### src/rtl/add_sub_pkg.sv
// Shared definitions for the add/sub result stage: flag bit positions,
// the packed flag struct and the flag-derivation function.
package add_sub_pkg;

    localparam int FLAG_Z = 0;
    localparam int FLAG_N = 1;
    localparam int FLAG_C = 2;
    localparam int FLAG_V = 3;

    // Field order gives {V,C,N,Z} with Z in bit 0.
    typedef struct packed {
        logic v;
        logic c;
        logic n;
        logic z;
    } addsub_flags_t;

    // Flags come from the adder outputs plus the operand sign bits. B's sign
    // is taken before the subtract inversion, so the V rule depends on a_s.
    function automatic addsub_flags_t calc_flags(
        input logic sum_zero,
        input logic sum_msb,
        input logic cout,
        input logic a_s,
        input logic a_msb,
        input logic b_msb
    );
        addsub_flags_t f;
        f.z = sum_zero;
        f.n = sum_msb;
        f.c = a_s ? ~cout : cout;
        f.v = (a_s ? (a_msb != b_msb) : (a_msb == b_msb)) & (sum_msb != a_msb);
        return f;
    endfunction

endpackage

### src/rtl/add_sub_skid_fifo.sv
// Two-entry in-order buffer built from a head and a tail register.
// The head register drives the outputs directly. in_ready depends only on
// the registered occupancy, so out_ready never reaches in_ready combinationally.
module add_sub_skid_fifo #(
    parameter int DW = 8
) (
    input  logic          clk,
    input  logic          rst,
    input  logic          in_valid,
    output logic          in_ready,
    input  logic [DW-1:0] in_data,
    output logic          out_valid,
    input  logic          out_ready,
    output logic [DW-1:0] out_data
);
    import add_sub_pkg::*;

    logic [1:0]    count_q, count_d;
    logic [DW-1:0] head_q, head_d;
    logic [DW-1:0] tail_q, tail_d;
    logic          push, pop;

    assign in_ready  = (count_q != 2'd2);
    assign out_valid = (count_q != 2'd0);
    assign out_data  = head_q;
    assign push      = in_valid & in_ready;
    assign pop       = out_valid & out_ready;

    // Next-state: head and tail shift on pop; push fills the first free slot.
    // After a pop that empties the buffer the head keeps its last value.
    always_comb begin
        count_d = count_q;
        head_d  = head_q;
        tail_d  = tail_q;
        unique case ({push, pop})
            2'b10: begin
                if (count_q == 2'd0) head_d = in_data;
                else                 tail_d = in_data;
                count_d = count_q + 2'd1;
            end
            2'b01: begin
                if (count_q == 2'd2) head_d = tail_q;
                count_d = count_q - 2'd1;
            end
            // Only reachable at count=1: the old head leaves and the new entry replaces it.
            2'b11: head_d = in_data;
            default: ;
        endcase
    end

    // Occupancy and storage registers; reset flushes everything at once.
    always_ff @(posedge clk or posedge rst) begin
        if (rst) begin
            count_q <= 2'd0;
            head_q  <= '0;
            tail_q  <= '0;
        end else begin
            count_q <= count_d;
            head_q  <= head_d;
            tail_q  <= tail_d;
        end
    end

endmodule

### src/rtl/add_sub_result_stage.sv
// Registered result stage behind the combinational 4-bit add/sub unit.
// Derives Z/N/C/V at push time and buffers {flags, sum} in a 2-entry FIFO.
// Optional macro ADDSUB_STATS_EN adds saturating op/overflow counters.
module add_sub_result_stage
    import add_sub_pkg::*;
#(
    parameter int WIDTH = 4,
    parameter int CNT_W = 8
) (
    input  logic             clk,
    input  logic             rst,
    input  logic             in_valid,
    output logic             in_ready,
    input  logic [WIDTH-1:0] sum,
    input  logic             cout,
    input  logic             a_s,
    input  logic             a_msb,
    input  logic             b_msb,
    output logic             out_valid,
    input  logic             out_ready,
    output logic [WIDTH-1:0] out_result,
    output logic [3:0]       out_flags
`ifdef ADDSUB_STATS_EN
    ,
    output logic [CNT_W-1:0] ovf_count,
    output logic [CNT_W-1:0] op_count
`endif
);

    // Reject configurations the datapath cannot represent.
    if (WIDTH < 2) begin : g_bad_width
        $error("add_sub_result_stage: WIDTH must be at least 2");
    end
    if (CNT_W < 1) begin : g_bad_cnt
        $error("add_sub_result_stage: CNT_W must be at least 1");
    end

    localparam int PW = WIDTH + 4;

    addsub_flags_t   flags_in;
    logic [PW-1:0]   fifo_in, fifo_out;
    logic            push;

    assign flags_in = calc_flags((sum == '0), sum[WIDTH-1], cout, a_s, a_msb, b_msb);
    assign fifo_in  = {flags_in, sum};
    assign push     = in_valid & in_ready;

    add_sub_skid_fifo #(.DW(PW)) u_fifo (
        .clk       (clk),
        .rst       (rst),
        .in_valid  (in_valid),
        .in_ready  (in_ready),
        .in_data   (fifo_in),
        .out_valid (out_valid),
        .out_ready (out_ready),
        .out_data  (fifo_out)
    );

    assign out_result = fifo_out[WIDTH-1:0];
    assign out_flags  = fifo_out[PW-1:WIDTH];

`ifdef ADDSUB_STATS_EN
    logic [CNT_W-1:0] op_q, op_d;
    logic [CNT_W-1:0] ovf_q, ovf_d;

    // Counters advance on accepted pushes and stick at all-ones.
    always_comb begin
        op_d  = op_q;
        ovf_d = ovf_q;
        if (push) begin
            if (op_q != '1) op_d = op_q + 1'b1;
            if (flags_in.v && (ovf_q != '1)) ovf_d = ovf_q + 1'b1;
        end
    end

    // Statistic registers, cleared only by reset.
    always_ff @(posedge clk or posedge rst) begin
        if (rst) begin
            op_q  <= '0;
            ovf_q <= '0;
        end else begin
            op_q  <= op_d;
            ovf_q <= ovf_d;
        end
    end

    assign op_count  = op_q;
    assign ovf_count = ovf_q;
`endif

endmodule
### config.mk
export PLATFORM = ihp-sg13g2
export DESIGN_NAME = add_sub_result_stage
export DESIGN_NICKNAME = d
export VERILOG_FILES = /design/src/rtl/add_sub_pkg.sv /design/src/rtl/add_sub_skid_fifo.sv /design/src/rtl/add_sub_result_stage.sv
export SDC_FILE = /design/constraint.sdc
export NUM_CORES = 1
export LEC_CHECK = 0
export ABC_AREA = 0
export BUFFER_PORTS_ARGS = -buffer_cell sg13g2_buf_2
export CORE_MARGIN = 22
export CORE_UTILIZATION = 35
export DETAILED_ROUTE_END_ITERATION = 12
export HOLD_SLACK_MARGIN = 0.03
export PLACE_DENSITY_LB_ADDON = 0.15
export SLEW_MARGIN = 20
export SYNTH_ARGS = -nofsm -noshare
export SYNTH_HDL_FRONTEND = slang
export SYNTH_SLANG_ARGS = --single-unit
### constraint.sdc
create_clock -name clk -period 0.9 [get_ports clk]
set_input_delay 0.045 -clock clk [delete_from_list [all_inputs] [get_ports clk]]
set_output_delay 0.045 -clock clk [all_outputs]
set_load 0.01 [all_outputs]
==> results.md, run 1 <==
* Sw frac at 19.9%
* R2r startpoint: u_fifo.count_q[1]$_DFFE_PP0P_
* H-tree Lvls at 2
* Yosys cell types at 20
* Max-Cap Viols at 0
* Core area at 3830 um2
* CP required at 0.97 ns
* #FFs+latches synth at 16
* IO Port Bufs at 21
* DR vias at 518
* Design area at 1730 um2
* Sequential area share after synthesis at 55.0%
* DR iter-0 viols at 27
* Crit end category: flip-flop
* Dpl ws at -0.00657 ns
* Most common cell after layout, fill and taps aside: buf_2
* RSZ-0062 raised after global routing: yes
* Status: completed
* Period Utilization, post-route at 98.3%
* RR Endpoint: u_fifo.out_data[2]$_DFFE_PP0P_
* Int Pwr at 1.65 mW
* Post-Route WL at 2470 um
* Hold Crit Depth at 2
* Starting Density at 37.2%
* Register-to-Register Path Depth at 4
* Residual overflow from global routing at 0
* Number of CTS-inserted buffers at 5
* Clk_skew at 0.00417 ns
* TritonCTS Sinks at 16
* Crit path from: u_fifo.count_q[1]$_DFFE_PP0P_
* Combinational share of power at 23.5%
* Max-fanout violation count at 0
* Post-CTS setup buffers at 0
* Post-synthesis cell area at 1430 um2
* Tap Cells at 0
* DRC viols at 0
* I/O Pins at 22
* GRT Total Usage at 3.35%
* Worst Hold End: u_fifo.tail_q[2]$_DFFE_PP0P_
* Clock power share at 13.0%
* Syn_area_per_cell at 23.0 um2
* Final worst path period need at 0.885 ns
* WS Path Type: flip-flop to flip-flop
* Area after DPL at 1680 um2
* CTS tree: done
* Min-delay worst type: input port to flip-flop
* Placer Congestion at 0.494
* Fmax at 1.13 GHz
* Final Instance Count excl. Fillers at 92
* First-pass GRT wire length at 3920 um
* Post-synthesis cell count at 62
* Util after Layout at 45.1%
* Fillers at 231
* Startpoint types: flip-flop
* ANT nets after route at 0
* Sequential share of power at 63.4%
* Reg2reg setup slack at 0.02 ns
* Fin nets at 106
* Die ar. at 11600 um2
* Die height at 108 um
* Largest net degree at the start of global routing at 9
* Slew @ Worst Pin at 0.229 ns
* DPL Wire Length at 1910 um
* Lkg Pwr at 141 nW
* Share of layout cells above drive strength 1 at 37.0%
* Max VDD drop at 0.00342 V
* Most frequent cells in the layout: buf_2 (26), mux2_1 (22), dfrbpq_1 (14)
* Final setup violating endpoints at 0
* Area grow syn2layout at 21.2%
* Deepest clock path buffer count at 2
* Syn Nets at 74
* Antenna violations before repair at 0
* Drt via density at 5.63
* # rows at 16
* Vias in the first global route at 603
* Number of cells in the design after placement at 87
* ANT cells at 0
* Worst-path maximum fanout at 8
* Root Driver: buf_2
* Number of hold buffers added after CTS at 0
* Final Total Pwr at 2.06 mW
* CP arrival at 0.95 ns
* Psw at 410 uW
* Clock Latency Late Sink at 0.18 ns
* Hold Violations, Final at 0
* Max Transition Viols Final at 0
* Final setup margin at 0.0153 ns
* Worst-path clk slew at 0.05 ns
* Syn. warnings at 1
* WL/cell at 26.9 um
* Slew HR at 90.9%
* Power Dens Cells at 1190 nW/um2
* Hold Startpoint: sum[2]
* Drt first pass iters at 3
* Horiz. Die Dim at 108 um
[cells by family after synthesis]
| kind of cell | synth area share (%) |
|---|---|
| muxes | 29.4 |
| DFF | 55.0 |
| and+or+nand+nor | 8.27 |
| buffers and inverters | 3.31 |
| AOI/OAI and AO/OA | 2.03 |
| xor gates and xnor gates | 2.04 |
[layer usage]
| metal | global-route usage (%) | vias to the layer above | share of wire (%) | routed length [um] |
|---|---|---|---|---|
| Metal1 | - | 289 | - | - |
| Metal2 | 8.40 | 229 | 52 | 1300 |
| Metal3 | 5.40 | 0 | 48 | 1180 |
| Metal4 | 0 | 0 | 0 | 0 |
| Metal5 | 0 | - | 0 | 0 |
[stage by stage]
stage	setup TNS (ns)	hold slack [ns]
floorplan	0	0.126
global placement	0	0.253
detailed placement	-0.0128	0.252
CTS	0	0.0614
global route	-0.274	0.0498
finish	0	0.0655
[power groups by stage]
stage	sequential, mW	clock (mW)	combinational (mW)
floorplan	1.32	0	0.279
global placement	1.32	0	0.492
detailed placement	1.32	0	0.500
CTS	1.31	0.274	0.499
global route	1.33	0.305	0.535
finish	1.31	0.269	0.485
[area by class of cell]
type	count	area [um2]	area share, %
multi-input combinational	41	595	34.4
timing repair buffer	28	290	16.8
inverter	2	10.9	0.630
clock buffer	5	45.4	2.62
sequential	16	787	45.5
[worst max-delay path, cell delays in order, from the launching register on]
cell      delay (ns)
dfrbpq_2        0.20
mux2_2          0.17
a22oi_1         0.12
buf_8           0.12
mux2_1          0.15
[how the worst max path moves through the flow]
| stage | depth (start not counted) | endpoint | slack, ns |
|---|---|---|---|
| 3_3_place_gp | 5 | u_fifo.out_data[7]$_DFFE_PP0P_ | 0.02 |
| 3_5_place_dp | 5 | u_fifo.out_data[5]$_DFFE_PP0P_ | -0.007 |
| 4_1_cts | 5 | u_fifo.out_data[2]$_DFFE_PP0P_ | 0.004 |
| 5_1_grt | 4 | u_fifo.out_data[5]$_DFFE_PP0P_ | -0.04 |
| 6_report | 4 | u_fifo.out_data[2]$_DFFE_PP0P_ | 0.02 |
| 2_1_floorplan | 5 | u_fifo.out_data[6]$_DFFE_PP0P_ | 0.006 |
[synth_stat cells]
cell type,instances,area (um2)
nor3_1,1,9.07
mux2_1,22,399
nor2_2,1,10.9
nand2_1,2,14.5
dfrbpq_1,16,784
buf_1,1,7.26
a22oi_1,1,10.8
o21ai_1,1,9.07
nand2b_1,2,18.1
or2_2,1,10.9
mux2_2,1,20.0
nand3_1,2,18.1
inv_1,2,10.9
nor2b_1,2,18.1
buf_4,2,29.0
nor2_1,1,7.26
nor4_1,1,10.9
xnor2_1,1,14.5
xor2_1,1,14.5
a21oi_1,1,9.07
[sequential cells by signal, indices dropped and copies added (netlist names)]
register,cells
u_fifo.count_q,2
u_fifo.out_data,7
u_fifo.tail_q,7
[repair_timing]
action,in CTS,in global routing
pin swaps,1,1
resized for setup,1,1
endpoints found under the setup margin,7,7
endpoints found under the hold margin,0,0
Power figures use the tool's default switching activity.
==> run 2: changes to the inputs <==
- CAP_MARGIN: not set -> 10
- REMOVE_ABC_BUFFERS: not set -> 1
- SETUP_SLACK_MARGIN: not set -> 0.02
==> run 2 against run 1 <==
Clock power fell by 3%. Clock skew is 0.0047 ns higher. Die area unchanged. Largest cell class unchanged. Largest power group unchanged. Cell count grew 3.3%.
==> results.md, run 2 (synthesis results as in run 1) <==
* Number of CTS-inserted buffers at 5
* Util after Layout at 46.3%
* Horiz. Die Dim at 108 um
* Residual overflow from global routing at 0
* IO Port Bufs at 21
* DR iter-0 viols at 8
* CP required at 0.96 ns
* Power Dens Cells at 1170 nW/um2
* GRT Metal3 Usage at 5.18%
* Fmax at 1.15 GHz
* Startpoint types: flip-flop
* CP arrival at 0.94 ns
* Design area at 1770 um2
* DRC viols at 0
* Status: completed
* Setup total negative slack at 0 ns
* Final worst path period need at 0.873 ns
* Metal4 Usage GRT at 0%
* Fillers at 236
* Drt first pass iters at 2
* Antenna violations before repair at 0
* Min-delay worst type: input port to flip-flop
* Hold Violations, Final at 0
* I/O Pins at 22
* DR vias at 533
* Final setup margin at 0.0273 ns
* Worst-path maximum fanout at 7
* Lkg Pwr at 138 nW
* H-tree Lvls at 2
* Area grow syn2layout at 24.3%
* Die height at 108 um
* Deepest clock path buffer count at 2
* WS Path Type: flip-flop to flip-flop
* RSZ-0062 raised after global routing: yes
* ANT nets after route at 0
* DPL Wire Length at 1870 um
* Tap Cells at 0
* WL/cell at 26.4 um
* GRT Total Usage at 3.10%
* Vias in the first global route at 552
* Drt via density at 5.61
* Max-Cap Viols at 0
* Dpl ws at 0.00529 ns
* Largest net degree at the start of global routing at 9
* Metal2 usage at 7.53%
* Final Total Pwr at 2.08 mW
* TritonCTS Sinks at 16
* Fin nets at 109
* Clk_skew at 0.00891 ns
* Max Transition Viols Final at 0
* Area occupied by multi-input gates at 599 um2
* Final setup violating endpoints at 0
* Period Utilization, post-route at 97.0%
* First-pass GRT wire length at 3590 um
* CTS tree: done
* Placer Congestion at 0.518
* Slew @ Worst Pin at 0.227 ns
* Root Driver: buf_2
* Clock Latency Late Sink at 0.18 ns
* Max VDD drop at 0.00579 V
* Top Usage Layer GRT: Metal2
* Crit end category: flip-flop
* FF/Latch Area at 787 um2
* Die ar. at 11600 um2
* Area after DPL at 1690 um2
* Post-Route WL at 2510 um
* Most common cell after layout, fill and taps aside: buf_2
* Max-fanout violation count at 0
* # rows at 16
* Share of layout cells above drive strength 1 at 38.9%
* Slew HR at 90.9%
* Core area at 3830 um2
* Worst-path clk slew at 0.06 ns
* Most frequent cells in the layout: buf_2 (26), mux2_1 (22), dfrbpq_1 (14)
* Starting Density at 37.2%
* Reg2reg setup slack at 0.03 ns
* ANT cells at 0
-- run 2: changes by cell type in the layout (fill, tap and decap cells not counted), sizes merged --
cell | before | now
buf | 33 | 36
-- run 2: path summary, 6_finish.rpt --
kind / cells after the start / endpoint / startpoint
worst max-delay path: 5 / u_fifo.out_data[7]$_DFFE_PP0P_ / u_fifo.count_q[0]$_DFFE_PP0P_
worst min-delay path: 2 / u_fifo.count_q[1]$_DFFE_PP0P_ / out_ready
worst max register to register: 5 / u_fifo.out_data[7]$_DFFE_PP0P_ / u_fifo.count_q[0]$_DFFE_PP0P_
worst min register to register: 1 / u_fifo.out_data[6]$_DFFE_PP0P_ / u_fifo.out_data[6]$_DFFE_PP0P_
max in group asynchronous: 3 / u_fifo.tail_q[5]$_DFFE_PP0P_ / rst
min in group asynchronous: 2 / u_fifo.count_q[0]$_DFFE_PP0P_ / rst
-- run 2: stage by stage --
stage / instances / hold slack, ns
after floorplan: 59 / 0.126
after global placement: 86 / 0.256
after detailed placement: 86 / 0.246
after CTS: 93 / 0.0541
after global routing: 95 / 0.0454
final: 95 / 0.0628
-- run 2: critical path, stage by stage (launching register included) --
cell	delay [ns]
dfrbpq_2	0.20
or2_2	0.13
nand3_1	0.06
buf_8	0.09
mux2_1	0.16
mux2_1	0.11
-- run 2: per-layer routing --
| layer | wire [um] | vias up |
|---|---|---|
| Metal3 | 1120 | 2 |
| Metal4 | 7 | 0 |
| Metal2 | 1380 | 235 |
| Metal5 | 0 | - |
| Metal1 | - | 296 |
-- run 2: where the power goes --
| part | switching [mW] | internal [mW] |
|---|---|---|
| logic | 0.191 | 0.318 |
| registers | 0.0687 | 1.24 |
| clock network | 0.151 | 0.110 |
| total | 0.411 | 1.67 |
-- run 2: timing repair --
| action | 4_1_cts | 5_1_grt |
|---|---|---|
| gates resized for setup | 2 | 2 |
| setup buffers | 2 | 2 |
| endpoints found under the setup margin | 7 | 7 |
| pin swaps | 2 | 0 |
| gates cloned | 0 | 0 |
| hold buffers | 0 | 0 |
-- run 2: area by class of cell --
| class | count | share of cell area [%] |
|---|---|---|
| multi-input cells | 41 | 33.8 |
| repair buffers | 31 | 18.5 |
| flip-flops and latches | 16 | 44.4 |
| inverters | 2 | 0.716 |
| clock buffers | 5 | 2.56 |
==> run 3: changes to the inputs <==
- CORE_AREA: not set -> 22 22 85 88
- CORE_MARGIN: 22 -> not set
- CORE_UTILIZATION: 35 -> not set
- DIE_AREA: not set -> 0 0 107 110
==> run 3 against run 2 <==
Clock skew decreased by 0.0019 ns. Count of clock-buffer cells in the layout did not move. Highest routed layer unchanged. Via count shrank 1.5%. Sequential power about the same. Maximum frequency decreased by 0.96%. Clock power barely moved. Sequential cell count did not move. Largest cell class unchanged. Cell count unchanged. Combinational power decreased by 2%.
==> results.md, run 3 (synthesis results as in run 1) <==
* Status: completed
* Die ar. at 11800 um2
* Worst-path maximum fanout at 8
* Number of CTS-inserted buffers at 5
* Max VDD drop at 0.00240 V
* Design area at 1750 um2
* R2r startpoint: u_fifo.count_q[1]$_DFFE_PP0P_
* Util after Layout at 43.4%
* Most common cell after layout, fill and taps aside: buf_2
* Lkg Pwr at 151 nW
* Metal2 usage at 7.56%
* Worst Path Buf+Inv at 1
* Area grow syn2layout at 23.0%
* DRT Metal2 WL at 1270 um
* DRC viols at 0
* Final Total Pwr at 2.06 mW
* Hold Violations, Final at 0
* GRT Total Usage at 3.16%
* Post-Route WL at 2480 um
* Fin nets at 109
* Starting Density at 35.3%
* Power Dens Cells at 1180 nW/um2
* Share of layout cells above drive strength 1 at 37.9%
* CP arrival at 0.95 ns
* Drt first pass iters at 4
* Tap Cells at 0
* CP required at 0.96 ns
* Deepest clock path buffer count at 2
* Root Driver: buf_2
* # rows at 17
* Slew @ Worst Pin at 0.181 ns
* Crit end category: flip-flop
* TritonCTS Sinks at 16
* IO Port Bufs at 21
* Crit path from: u_fifo.count_q[1]$_DFFE_PP0P_
* H-tree Lvls at 2
* First-pass GRT wire length at 3690 um
* CP peak stage delay at 0.21 ns
* Area after DPL at 1700 um2
* DPL Wire Length at 1920 um
* Slowest CP cell: dfrbpq_2
* Largest net degree at the start of global routing at 9
* Worst-path clk slew at 0.05 ns
* Max-fanout violation count at 0
* Slew HR at 92.8%
* I/O Pins at 22
* Fmax at 1.13 GHz
* Min-delay worst type: input port to flip-flop
* Top Usage Layer GRT: Metal2
* CTS tree: done
* GRT Metal3 Usage at 5.32%
* Horiz. Die Dim at 107 um
* CP top delay family: multiplexers
* WL/cell at 26.1 um
* Metal4 wire length at 31 um
* RSZ-0062 raised after global routing: yes
* Dpl ws at 0.00576 ns
* Final setup margin at 0.0189 ns
* DR vias at 525
* Final worst path period need at 0.881 ns
* ANT cells at 0
* Most frequent cells in the layout: buf_2 (28), mux2_1 (22), dfrbpq_1 (14)
* Residual overflow from global routing at 0
* Core area at 4040 um2
* Setup total negative slack at 0 ns
* Fillers at 254
* DR iter-0 viols at 18
* Routed length on Metal3 at 1170 um
* Startpoint types: flip-flop
* ANT nets after route at 0
* Max Transition Viols Final at 0
* WS Path Type: flip-flop to flip-flop
* Final setup violating endpoints at 0
* Clk_skew at 0.00705 ns
* Drt via density at 5.53
* Number of hold buffers added after CTS at 0
* Antenna violations before repair at 0
* Clock Latency Late Sink at 0.18 ns
* Max-Cap Viols at 0
* Period Utilization, post-route at 97.9%
* Worst path cell trace: mux2_2, a22oi_1, buf_8, mux2_1
* Hold Startpoint: out_ready
* Vias in the first global route at 556
* Placer Congestion at 0.500
* Metal4 Usage GRT at 0%
* Die height at 110 um
-- run 3: repair_timing --
item,4_1_cts,5_1_grt
pin swaps,1,1
setup endpoints to repair,7,7
setup buffers,0,1
resized for setup,1,1
-- run 3: path summary, 6_finish.rpt --
check	slack, ns	end	depth (start not counted)
hold reg to reg	0.32	u_fifo.out_data[7]$_DFFE_PP0P_	1
setup reg to reg	0.02	u_fifo.out_data[6]$_DFFE_PP0P_	4
hold / removal	0.06	u_fifo.count_q[1]$_DFFE_PP0P_	2
max in group asynchronous	0.53	u_fifo.out_data[0]$_DFFE_PP0P_	3
setup / recovery	0.02	u_fifo.out_data[6]$_DFFE_PP0P_	4
min in group asynchronous	0.19	u_fifo.out_data[1]$_DFFE_PP0P_	2
-- run 3: layout make-up --
type | instances | area, um2 | share of cell area (%)
clock buffers | 5 | 45.4 | 2.59
inverters | 2 | 10.9 | 0.620
multi-input cells | 41 | 595 | 33.9
flip-flops and latches | 16 | 787 | 44.9
repair buffers | 31 | 316 | 18.0
-- run 3: power breakdown --
| part | switching (mW) | internal [mW] |
|---|---|---|
| combinational | 0.185 | 0.312 |
| clock | 0.152 | 0.110 |
| sequential | 0.0664 | 1.24 |
| total | 0.403 | 1.66 |
-- run 3: metal layers --
metal	part of all wire, %	up-vias
Metal1	-	295
Metal2	51	224
Metal3	47	6
Metal4	1.3	0
Metal5	0	-
-- run 3: metrics by stage --
stage | cells | hold WS [ns]
final | 95 | 0.0560
after global routing | 95 | 0.0422
after CTS | 94 | 0.0475
after detailed placement | 89 | 0.250
after global placement | 89 | 0.252
after floorplan | 59 | 0.126
